[config.mk]
export PLATFORM = asap7
export DESIGN_NAME = pio_led_sequencer_flat
export DESIGN_NICKNAME = d
export VERILOG_FILES = /design/src/rtl/pio_led_sequencer_if.sv /design/src/rtl/pio_led_sequencer.sv /design/src/flat_wrapper.sv
export SDC_FILE = /design/constraint.sdc
export NUM_CORES = 1
export LEC_CHECK = 0
export BUFFER_PORTS_ARGS = -buffer_cell BUFx2_ASAP7_75t_R
export CAP_MARGIN = 20
export CORE_ASPECT_RATIO = 2
export CORE_MARGIN = 0.5
export CORE_UTILIZATION = 50
export CORNER = BC
export DETAILED_ROUTE_END_ITERATION = 12
export PLACE_DENSITY_LB_ADDON = 0.3
export SLEW_MARGIN = 20
export SYNTH_ARGS = -nofsm -noshare
export SYNTH_HDL_FRONTEND = slang
export SYNTH_SLANG_ARGS = --single-unit
[constraint.sdc]
# times in ps, capacitances in fF
create_clock -name clk -period 287 [get_ports clk]
set_input_delay 14.35 -clock clk [delete_from_list [all_inputs] [get_ports clk]]
set_output_delay 14.35 -clock clk [all_outputs]
set_load 2 [all_outputs]
[src/rtl/pio_led_sequencer_if.sv]
// rtl/pio_led_sequencer_if.sv - Avalon-MM bus between the LED sequencer and the LED PIO slave
interface pio_led_sequencer_if;
    logic [2:0]  m_address;
    logic        m_chipselect;
    logic        m_write_n;
    logic [31:0] m_writedata;
    logic [31:0] m_readdata;

    modport master (
        output m_address,
        output m_chipselect,
        output m_write_n,
        output m_writedata,
        input  m_readdata
    );

    modport slave (
        input  m_address,
        input  m_chipselect,
        input  m_write_n,
        input  m_writedata,
        output m_readdata
    );
endinterface

[src/rtl/pio_led_sequencer.sv]
// rtl/pio_led_sequencer.sv - autonomous LED PIO pattern sequencer; optional readback via PIO_LED_SEQ_READBACK_EN
module pio_led_sequencer #(
    parameter int unsigned TICK_DIV = 50000000
) (
    input  logic                       clk,
    input  logic                       reset_n,
    input  logic                       enable,
    input  logic [1:0]                 mode,
    input  logic [3:0]                 hold_value,
    pio_led_sequencer_if.master        bus,
    output logic                       busy,
    output logic                       step_pulse,
    output logic [3:0]                 cur_pattern,
    output logic                       mismatch,
    output logic [7:0]                 err_count
);

    localparam logic [2:0]  ADDR_DATA   = 3'd0;
    localparam logic [2:0]  ADDR_DIR    = 3'd1;
    localparam logic [2:0]  ADDR_OUTCLR = 3'd5;
    localparam logic [31:0] RELOAD      = TICK_DIV - 32'd1;

    localparam logic [1:0]  MODE_WALK  = 2'd0;
    localparam logic [1:0]  MODE_BLINK = 2'd1;
    localparam logic [1:0]  MODE_COUNT = 2'd2;

    typedef enum logic [2:0] {
        IDLE,
        DIR,
        STEP,
        WAIT,
        RB_REQ,
        RB_CHK,
        CLR
    } state_t;

    state_t      state;
    state_t      state_next;
    logic [31:0] period_cnt;
    logic [1:0]  last_mode;
    logic        first_step;
    logic [3:0]  next_pattern;

    // Pattern to emit at the next STEP: restart value after enable or a mode change, else advance
    always_comb begin
        next_pattern = 4'h0;
        if (first_step || (mode != last_mode)) begin
            case (mode)
                MODE_WALK:  next_pattern = 4'h1;
                MODE_BLINK: next_pattern = 4'hF;
                MODE_COUNT: next_pattern = 4'h0;
                default:    next_pattern = hold_value;
            endcase
        end else begin
            case (mode)
                MODE_WALK:  next_pattern = {cur_pattern[2:0], cur_pattern[3]};
                MODE_BLINK: next_pattern = ~cur_pattern;
                MODE_COUNT: next_pattern = cur_pattern + 4'd1;
                default:    next_pattern = hold_value;
            endcase
        end
    end

    // Next-state and bus/strobe decode; every write is a single idle-free cycle
    always_comb begin
        state_next           = state;
        bus.m_address        = ADDR_DATA;
        bus.m_chipselect     = 1'b0;
        bus.m_write_n        = 1'b1;
        bus.m_writedata      = 32'd0;
        step_pulse           = 1'b0;
        case (state)
            IDLE: begin
                if (enable) begin
                    state_next = DIR;
                end
            end
            DIR: begin
                bus.m_address    = ADDR_DIR;
                bus.m_chipselect = 1'b1;
                bus.m_write_n    = 1'b0;
                bus.m_writedata  = 32'h0000_000F;
                state_next       = STEP;
            end
            STEP: begin
                bus.m_address    = ADDR_DATA;
                bus.m_chipselect = 1'b1;
                bus.m_write_n    = 1'b0;
                bus.m_writedata  = {28'd0, next_pattern};
                step_pulse       = 1'b1;
`ifdef PIO_LED_SEQ_READBACK_EN
                state_next       = RB_REQ;
`else
                state_next       = WAIT;
`endif
            end
`ifdef PIO_LED_SEQ_READBACK_EN
            RB_REQ: begin
                // Read request only: chipselect with write strobe inactive
                bus.m_address    = ADDR_DATA;
                bus.m_chipselect = 1'b1;
                state_next       = RB_CHK;
            end
            RB_CHK: begin
                state_next = WAIT;
            end
`endif
            WAIT: begin
                if (!enable) begin
                    state_next = CLR;
                end else if (period_cnt == 32'd1) begin
                    state_next = STEP;
                end
            end
            CLR: begin
                bus.m_address    = ADDR_OUTCLR;
                bus.m_chipselect = 1'b1;
                bus.m_write_n    = 1'b0;
                bus.m_writedata  = 32'h0000_000F;
                state_next       = IDLE;
            end
            default: begin
                state_next = IDLE;
            end
        endcase
    end

    assign busy = (state != IDLE);

    // State register
    always_ff @(posedge clk or negedge reset_n) begin
        if (!reset_n) begin
            state <= IDLE;
        end else begin
            state <= state_next;
        end
    end

    // Period counter: loaded on each pattern write, counts down through readback and wait cycles
    always_ff @(posedge clk or negedge reset_n) begin
        if (!reset_n) begin
            period_cnt <= 32'd0;
        end else if (state == STEP) begin
            period_cnt <= RELOAD;
        end else if ((state == WAIT || state == RB_REQ || state == RB_CHK) && period_cnt != 32'd0) begin
            period_cnt <= period_cnt - 32'd1;
        end
    end

    // Pattern history: DIR arms a restart, STEP records the value and mode actually written
    always_ff @(posedge clk or negedge reset_n) begin
        if (!reset_n) begin
            cur_pattern <= 4'h0;
            last_mode   <= 2'd0;
            first_step  <= 1'b1;
        end else if (state == DIR) begin
            first_step  <= 1'b1;
        end else if (state == STEP) begin
            cur_pattern <= next_pattern;
            last_mode   <= mode;
            first_step  <= 1'b0;
        end
    end

`ifdef PIO_LED_SEQ_READBACK_EN
    logic unused_readdata;
    assign unused_readdata = ^bus.m_readdata[31:4];

    // Readback compare: sticky flag plus saturating error counter
    always_ff @(posedge clk or negedge reset_n) begin
        if (!reset_n) begin
            mismatch  <= 1'b0;
            err_count <= 8'd0;
        end else if (state == RB_CHK && bus.m_readdata[3:0] != cur_pattern) begin
            mismatch <= 1'b1;
            if (err_count != 8'hFF) begin
                err_count <= err_count + 8'd1;
            end
        end
    end
`else
    logic unused_readdata;
    assign unused_readdata = ^bus.m_readdata;
    assign mismatch        = 1'b0;
    assign err_count       = 8'd0;
`endif

endmodule

[src/flat_wrapper.sv]
// flat-port wrapper written by rule: the top's interface ports become plain ports
module pio_led_sequencer_flat 
#(
    parameter int unsigned TICK_DIV = 50000000
)
  (clk, reset_n, enable, mode, hold_value, busy, step_pulse, cur_pattern, mismatch, err_count, bus_m_address, bus_m_chipselect, bus_m_write_n, bus_m_writedata, bus_m_readdata);
  pio_led_sequencer_if bus_i ();
  input  logic clk;
  input  logic reset_n;
  input  logic enable;
  input  logic [1:0] mode;
  input  logic [3:0] hold_value;
  output logic busy;
  output logic step_pulse;
  output logic [3:0] cur_pattern;
  output logic mismatch;
  output logic [7:0] err_count;
  output wire logic [$bits(bus_i.m_address)-1:0] bus_m_address;
  output wire logic [$bits(bus_i.m_chipselect)-1:0] bus_m_chipselect;
  output wire logic [$bits(bus_i.m_write_n)-1:0] bus_m_write_n;
  output wire logic [$bits(bus_i.m_writedata)-1:0] bus_m_writedata;
  input wire logic [$bits(bus_i.m_readdata)-1:0] bus_m_readdata;
  assign bus_m_address = bus_i.m_address;
  assign bus_m_chipselect = bus_i.m_chipselect;
  assign bus_m_write_n = bus_i.m_write_n;
  assign bus_m_writedata = bus_i.m_writedata;
  assign bus_i.m_readdata = bus_m_readdata;
  pio_led_sequencer #(.TICK_DIV(TICK_DIV)) u_core (.clk(clk), .reset_n(reset_n), .enable(enable), .mode(mode), .hold_value(hold_value), .bus(bus_i), .busy(busy), .step_pulse(step_pulse), .cur_pattern(cur_pattern), .mismatch(mismatch), .err_count(err_count));
endmodule
==> results of run 1 <==
## power by group
part           switching [mW]  leakage (nW)  internal, mW
Clock                  0.0706         0.837        0.0887
Combinational           0.260          18.2         0.179
Sequential             0.0484          4.90         0.218
## per-stage QoR
| stage | hold WS, ps | utilization (%) |
|---|---|---|
| floorplan | -11.4 | - |
| global placement | 22.4 | 57.3 |
| detailed placement | 22.7 | 57.3 |
| CTS | 0.451 | 59.0 |
| global route | 0.493 | 59.0 |
| finish | -0.556 | 59.0 |
## sequential cells by signal, indices dropped and copies added, names as in the netlist
signal	flops
u_core.period_cnt	32
u_core.cur_pattern	4
u_core.last_mode	2
u_core.state	3
u_core.first_step	1
## path summary, 6_finish.rpt
| kind | end | slack (ps) |
|---|---|---|
| worst max-delay path | bus_m_writedata[1] | 32 |
| worst min-delay path | u_core.period_cnt[19]$_DFFE_PN0P_ | -0.6 |
| worst max register to register | u_core.period_cnt[6]$_DFFE_PN0P_ | 32 |
| worst min register to register | u_core.period_cnt[31]$_DFFE_PN0P_ | 44 |
| max in group asynchronous | u_core.first_step$_DFFE_PN1P_ | 253 |
| min in group clk | u_core.state[0]$_DFFE_PN0P_ | 4 |
## area by class of cell
type | instances | area (um2) | area share [%]
clock buffer | 7 | 0.977 | 2.05
inverter | 21 | 0.919 | 1.93
multi-input combinational | 186 | 20.7 | 43.5
sequential | 42 | 15.9 | 33.4
tap | 94 | 2.74 | 5.75
tie | 80 | 3.50 | 7.34
timing repair buffer | 36 | 2.87 | 6.02
## cell families (layout without fill, tap and decap cells)
family	count (synthesis)	in the layout	synth area share [%]
xor gates and xnor gates	26	26	10.2
and+or+nand+nor	116	116	27.9
other	2	80	0.211
buffers and inverters	70	64	11.2
DFF	42	42	38.5
AOI/OAI and AO/OA	44	44	12.1
## per-layer routing
metal / vias up / routed length (um) / global-route usage [%]
M6: 0 / 0 / 0
M3: 149 / 450 / 23.1
M5: 0 / 34 / 4.14
M4: 40 / 49 / 2.14
M7: - / 0 / 0
M2: 1551 / 205 / 15.0
M1: 1044 / - / -
## cells in the final DEF (no fill, tap or decap), drive strengths merged, types with 12 or more instances in the layout
| cell | instances |
|---|---|
| TIEHI | 42 |
| TIELO | 38 |
| INV | 21 |
| XNOR2 | 14 |
| XOR2 | 12 |
| DFFASRHQN | 42 |
| NAND2 | 33 |
| AND2 | 16 |
| AND4 | 23 |
| BUF | 43 |
| AND3 | 18 |
## worst max-delay path, stage by stage, from the launching register on
cell	delay (ps)
DFFASRHQNx1	57
INVx1	20
OR3x1	28
INVx1	11
BUFx3	24
AND3x1	26
OR3x1	13
BUFx2	14
==> impl_metrics.tcl, run 1 <==
set metrics [dict create \
    post-dp-hpwl_um 574 \
    post_route_cells_drive_above_1_share_pct 28.5 \
    synthCells 300 \
    fin_worst_skew_ps 4.07 \
    clk_latency_ps 43 \
    worst_slack_ps 32.1 \
    dr_total_vias 2784 \
    netlist_area_um2 41.4 \
    grt_pass1_vias 2745 \
    fin_cells 466 \
    viasPerCell 5.97 \
    io_pins 93 \
    grt_pass1_wl_mm 1.23 \
    r2r_start "u_core.state[2]$_DFFE_PN0P_" \
    power_mw 0.864 \
    ys_seq_area_share_pct 38.5 \
    die_h_um 13.9 \
    synth_seq_cells 42 \
    max_cap_viol_count 0 \
    cts-root-buf "BUFx4" \
    synth_top_cell_by_area "DFFASRHQNx1" \
    port-buffer-count 22 \
    critPathMaxFanout 11 \
    dp_slack_ps 32.9 \
    yosysMostFrequentCell "BUFx2" \
    timing.fmax_ghz 3.92 \
    vdd_drop_max_uv 5080 \
    violations "negative hold slack" \
    numCtsBuffers 5 \
    rr_worst_depth 7 \
    fin_crit_sh_pct 88.8 \
    setup_violations 0 \
    synthFlopType "DFFASRHQNx1" \
    ys_top_cells_by_count "45 x BUFx2, 42 x DFFASRHQNx1, 33 x NAND2x1" \
    cts_sinks 42 \
    gp_congestion 0.546 \
    htreeDepth 2 \
    netlist_top_cells_area "DFFASRHQNx1 38%, BUFx2 7.9%, NAND2x1 7.0%" \
    grt.overflow.total 0 \
    start_util_pct 51.2 \
    ys_types 35 \
    final_area_um2 47.7 \
    cp_data_required_time_ps 273 \
    async_reset_ff_share_pct 100 \
    area_delta_synth_final_pct 15.2 \
    p_leak_nw 23.9 \
    insertedDiodeCount 0 \
    dp.cells 454 \
    drc_errors 0 \
    syn_area_per_cell_um2 0.138 \
    status "finished with violations" \
    wl_per_cell_um 1.59 \
    drt-total-wl_um 739 \
    nets 413 \
    cts_setup_buffers 0 \
    fin_tns_setup_ps 0 \
    yosys_warnings 1 \
    slew_violations 0 \
    start_kind "flip-flop" \
    dr.pass1.iters 2 \
    clock_path_buffers 2 \
    hold_class "in -> async" \
    worst_pin_slew_ps 73.7 \
    cp_data_arrival_time_ps 241 \
    hold_viol_final 2 \
    ant_nets 0 \
    worstSetupStartpoint "u_core.state[0]$_DFFE_PN0P_" \
    min_period_ps 255 \
    fillCellCount 473 \
    clk_pin_slew_ps 18 \
    placed_cell_area_um2 46.3 \
    critPathKind "reg -> out" \
    dr.first_iter.drc_count 49 \
    cts_resized 0 \
    num_rows 47 \
    cts_tree "done" \
    track_usage_pct 9.28 \
    whs_ps -0.556 \
    grt_max_degree 37 \
    max-slew-margin-rel_pct 77.0 \
    grt_setup_unrepaired "false" \
    die_w_um 7.43 \
    cts_hold_buf 5 \
    dieArea_um2 103 \
    power_density_nw_per_um2 18100 \
    end_kind "output port" \
    netlist.area_leader.share_pct 38.5 \
    core_area_um2 80.9 \
]
Power figures use the tool's default switching activity.
==> run 2, diff against run 1 <==
--- a/config.mk
+++ b/config.mk
@@ -13,7 +13,8 @@
 export CORNER = BC
 export DETAILED_ROUTE_END_ITERATION = 12
 export PLACE_DENSITY_LB_ADDON = 0.3
-export SLEW_MARGIN = 20
+export REMOVE_ABC_BUFFERS = 1
+export SLEW_MARGIN = 40
 export SYNTH_ARGS = -nofsm -noshare
 export SYNTH_HDL_FRONTEND = slang
 export SYNTH_SLANG_ARGS = --single-unit
==> impl_metrics.tcl, run 2 (synthesis gave the netlist of run 1 again) <==
set metrics [dict create \
    gp_congestion 0.555 \
    die_h_um 13.9 \
    clk_latency_ps 42 \
    cp_data_arrival_time_ps 284 \
    placed_cell_area_um2 46.1 \
    wl_per_cell_um 1.55 \
    final_cell_mix "42 x DFFASRHQNx1, 42 x TIEHIx1, 38 x TIELOx1" \
    cts_setup_buffers 0 \
    post_route_cells_drive_above_1_share_pct 28.1 \
    start_util_pct 51.2 \
    nets 411 \
    setup_violations 0 \
    clk_pin_slew_ps 17 \
    max-slew-margin-rel_pct 79.1 \
    dr.first_iter.drc_count 50 \
    largest_register "u_core.period_cnt" \
    port-buffer-count 22 \
    hold_viol_final 0 \
    dieArea_um2 103 \
    largest_reg_flops 32 \
    reg_top3 "u_core.period_cnt (32), u_core.cur_pattern (4), u_core.state (3)" \
    dr_total_vias 2732 \
    cts_resized 0 \
    dr.pass1.iters 3 \
    min_period_ps 255 \
    viasPerCell 5.89 \
    power_density_nw_per_um2 17200 \
    p_leak_nw 23.3 \
    drc_errors 0 \
    numCtsBuffers 5 \
    status "complete, no violations" \
    final_area_um2 47.1 \
    fin_crit_sh_pct 89.0 \
    max_cap_viol_count 0 \
    vdd_drop_max_uv 3950 \
    area_delta_synth_final_pct 13.9 \
    core_area_um2 80.9 \
    grt_max_degree 37 \
    power_mw 0.811 \
    track_usage_pct 9.10 \
    cts_tree "done" \
    ant_nets 0 \
    clock_path_buffers 2 \
    post-dp-hpwl_um 560 \
    slew_violations 0 \
    hold_class "in -> reg" \
    htreeDepth 2 \
    critPathMaxFanout 21 \
    cts-root-buf "BUFx4" \
    cts_sinks 42 \
    worst_pin_slew_ps 67.0 \
    cp_data_required_time_ps 316 \
    die_w_um 7.43 \
    drt-total-wl_um 719 \
    timing.fmax_ghz 3.92 \
    start_kind "flip-flop" \
    insertedDiodeCount 0 \
    grt_setup_unrepaired "false" \
    critPathKind "reg -> reg" \
    grt_pass1_vias 2750 \
    grt_pass1_wl_mm 1.21 \
    end_kind "flip-flop" \
    num_rows 47 \
    fin_worst_skew_ps 2.76 \
    grt.overflow.total 0 \
    io_pins 93 \
]
## run 2: cell count changes in the layout (fill, tap and decap cells not counted)
cell / delta
BUFx3: -1
BUFx12: -2
BUFx2: +2
BUFx6f: -1
## run 2: repair_timing
item	4_1_cts	5_1_grt
hold buffers	5	0
setup endpoints to repair	0	0
hold endpoints to repair	16	0
## run 2: area by class of cell
type	instances	area (um2)
sequential	42	15.9
timing repair buffer	34	2.64
inverter	21	0.919
fill	444	33.7
tie	80	3.50
tap	94	2.74
multi-input combinational	186	20.7
clock buffer	7	0.656
## run 2: final timing paths
path | startpoint | depth (start not counted) | slack, ps | end
worst max-delay path | u_core.period_cnt[16]$_DFFE_PN0P_ | 7 | 32 | u_core.period_cnt[10]$_DFFE_PN0P_
worst min-delay path | enable | 4 | 2 | u_core.state[2]$_DFFE_PN0P_
worst max register to register | u_core.period_cnt[16]$_DFFE_PN0P_ | 7 | 32 | u_core.period_cnt[10]$_DFFE_PN0P_
worst min register to register | u_core.period_cnt[31]$_DFFE_PN0P_ | 1 | 44 | u_core.period_cnt[31]$_DFFE_PN0P_
max in group asynchronous | reset_n | 4 | 247 | u_core.first_step$_DFFE_PN1P_
min in group asynchronous | reset_n | 4 | 9 | u_core.period_cnt[16]$_DFFE_PN0P_
## run 2: worst max-delay path, stage by stage (launching register included)
cell         delay, ps
DFFASRHQNx1         58
AND4x2              42
AND5x1              33
AOI22x1              9
BUFx3               29
AND4x1              27
XNOR2x2             23
AND2x2              14
## run 2: report_power, final
group / leakage [nW] / total, mW / internal, mW / switching, mW
logic: 17.9 / 0.422 / 0.171 / 0.252
registers: 4.90 / 0.271 / 0.218 / 0.0527
clock network: 0.468 / 0.117 / 0.0508 / 0.0663
## run 2: per-stage QoR
stage                     util, %  cells  hold WS, ps  TNS (ps)  setup slack [ps]
final                        58.3    464         2.30         0              31.6
after detailed placement     57.0    452         19.0         0              37.9
after global placement       57.0    452         18.8         0              38.8
after floorplan                 -    329        -11.4      -226             -55.6
after global routing         58.3    464         1.84         0              26.4
after CTS                    58.3    464         1.62         0              34.5
## run 2: layer usage
metal / track usage (%) / vias up / routed length (um)
M1: - / 1039 / -
M4: 2.26 / 29 / 41
M3: 22.6 / 142 / 438
M7: 0 / - / 0
M6: 0 / 0 / 0
M2: 15.1 / 1522 / 215
M5: 3.45 / 0 / 24
==> run 3, diff against run 2 <==
--- a/config.mk
+++ b/config.mk
@@ -7,11 +7,12 @@
 export LEC_CHECK = 0
 export BUFFER_PORTS_ARGS = -buffer_cell BUFx2_ASAP7_75t_R
 export CAP_MARGIN = 20
-export CORE_ASPECT_RATIO = 2
-export CORE_MARGIN = 0.5
+export CORE_ASPECT_RATIO = 0.75
+export CORE_MARGIN = 1
 export CORE_UTILIZATION = 50
 export CORNER = BC
 export DETAILED_ROUTE_END_ITERATION = 12
+export MAX_ROUTING_LAYER = M5
 export PLACE_DENSITY_LB_ADDON = 0.3
 export REMOVE_ABC_BUFFERS = 1
 export SLEW_MARGIN = 40
==> impl_metrics.tcl, run 3 (synthesis gave the netlist of run 1 again) <==
set metrics [dict create \
    status "complete, no violations" \
    num_rows 28 \
    end_kind "output port" \
    fin_cells 425 \
    grt_max_degree 25 \
    io_pins 93 \
    cts_setup_buffers 0 \
    start_kind "flip-flop" \
    max_cap_viol_count 0 \
    grt_setup_unrepaired "false" \
    regToRegSetupSlack_ps 47 \
    p_switching_mw 0.377 \
    grt_pass1_vias 2491 \
    start_util_pct 52.2 \
    internal_power_mw 0.460 \
    dr.first_iter.drc_count 55 \
    post-dp-hpwl_um 523 \
    slew_violations 0 \
    drt-total-wl_um 700 \
    fin_crit_sh_pct 89.9 \
    power_density_nw_per_um2 18200 \
    wl_per_cell_um 1.65 \
    htreeDepth 2 \
    final_area_um2 46.0 \
    drc_errors 0 \
    cts_sinks 42 \
    cts_tree "done" \
    hold_viol_final 0 \
    dr_total_vias 2738 \
    dp.cells 413 \
    critPathKind "reg -> out" \
    die_w_um 12.5 \
    pwr-share-seq_pct 32.1 \
    clk_latency_ps 40 \
    final_cell_mix "42 x DFFASRHQNx1, 42 x TIEHIx1, 38 x TIELOx1" \
    numCtsBuffers 5 \
    track_usage_pct 9.16 \
    area_delta_synth_final_pct 11.3 \
    clock_path_buffers 2 \
    viasPerCell 6.44 \
    cts-root-buf "BUFx2" \
    cp_data_required_time_ps 273 \
    hold_class "in -> async" \
    dr.pass1.iters 4 \
    r2r_end "u_core.period_cnt[10]$_DFFE_PN0P_" \
    final_util_pct 58.1 \
    power_switching_share_pct 45.1 \
    rr_worst_depth 7 \
    post_route_cells_drive_above_1_share_pct 27.9 \
    p_clk_share_pct 16.6 \
    largest_reg_flops 32 \
    gp_congestion 0.617 \
    clk_pin_slew_ps 29 \
    core_area_um2 79.2 \
    power_frac_comb_pct 51.3 \
    cts_resized 0 \
    insertedDiodeCount 0 \
    min_period_ps 258 \
    placed_cell_area_um2 44.9 \
    p_leak_nw 23.1 \
    vdd_drop_max_uv 6870 \
    r2r_start "u_core.period_cnt[16]$_DFFE_PN0P_" \
    nets 409 \
    die_h_um 9.88 \
    worst_pin_slew_ps 61.9 \
    fin_worst_skew_ps 4.21 \
    grt_pass1_wl_mm 1.14 \
    ant_nets 0 \
    max-slew-margin-rel_pct 80.6 \
    cp_data_arrival_time_ps 244 \
    largest_register "u_core.period_cnt" \
    timing.fmax_ghz 3.88 \
    whs_ps 0.835 \
    port-buffer-count 22 \
    setup_violations 0 \
    dieArea_um2 124 \
    grt.overflow.total 0 \
    critPathMaxFanout 21 \
    reg_top3 "u_core.period_cnt (32), u_core.cur_pattern (4), u_core.state (3)" \
]
## run 3: cell count changes in the layout (fill, tap and decap cells not counted), sizes merged
cell,delta
BUF,-1
## run 3: metal layers
metal | global-route usage [%] | wire [um] | up-vias
M7 | - | 0 | -
M6 | - | 0 | 0
M5 | 1.88 | 23 | 0
M4 | 2.21 | 66 | 38
M3 | 12.2 | 314 | 163
M2 | 18.5 | 295 | 1498
M1 | - | - | 1039
## run 3: per-stage QoR
stage               total power [mW]  setup TNS, ps  worst slack [ps]
floorplan                      0.584           -226             -55.6
global placement               0.700              0              50.6
detailed placement             0.702              0              49.2
CTS                            0.840              0              28.9
global route                   0.867              0              20.5
finish                         0.836              0              29.1
## run 3: what timing repair did
action,in CTS,in global routing
hold endpoints to repair,20,0
setup endpoints to repair,0,0
hold buffers,4,0
## run 3: power groups by stage
stage	sequential [mW]	combinational (mW)	clock (mW)
5_1_grt	0.271	0.450	0.146
4_1_cts	0.268	0.431	0.140
3_5_place_dp	0.274	0.428	0
2_1_floorplan	0.268	0.316	0
3_3_place_gp	0.273	0.426	0
6_report	0.269	0.429	0.139
## run 3: how the worst max path moves through the flow
stage | startpoint | endpoint | slack, ps | depth (start not counted)
after detailed placement | u_core.period_cnt[16]$_DFFE_PN0P_ | u_core.period_cnt[10]$_DFFE_PN0P_ | 49 | 7
final | u_core.state[2]$_DFFE_PN0P_ | bus_m_writedata[3] | 29 | 6
after CTS | u_core.state[2]$_DFFE_PN0P_ | bus_m_writedata[3] | 29 | 6
after global routing | u_core.state[2]$_DFFE_PN0P_ | bus_m_writedata[3] | 20 | 6
after floorplan | u_core.state[2]$_DFFE_PN0P_ | u_core.cur_pattern[1]$_DFFE_PN0P_ | -56 | 7
after global placement | u_core.period_cnt[16]$_DFFE_PN0P_ | u_core.period_cnt[10]$_DFFE_PN0P_ | 51 | 7
## run 3: area by class of cell
type                            count  area [um2]
Clock buffer                        8       0.846
Fill cell                         434        33.2
Inverter                           21       0.919
Multi-Input combinational cell    186        20.7
Sequential cell                    42        15.9
Tap cell                           56        1.63
Tie cell                           80        3.50
Timing Repair Buffer               32        2.48
## run 3: worst max-delay path, cell delays in order, from the launching register on
cell and delay, ps:
DFFASRHQNx1 59, INVx1 21, OR3x1 28, BUFx3 32
OR3x1 35, NAND2x1 10, BUFx2 16
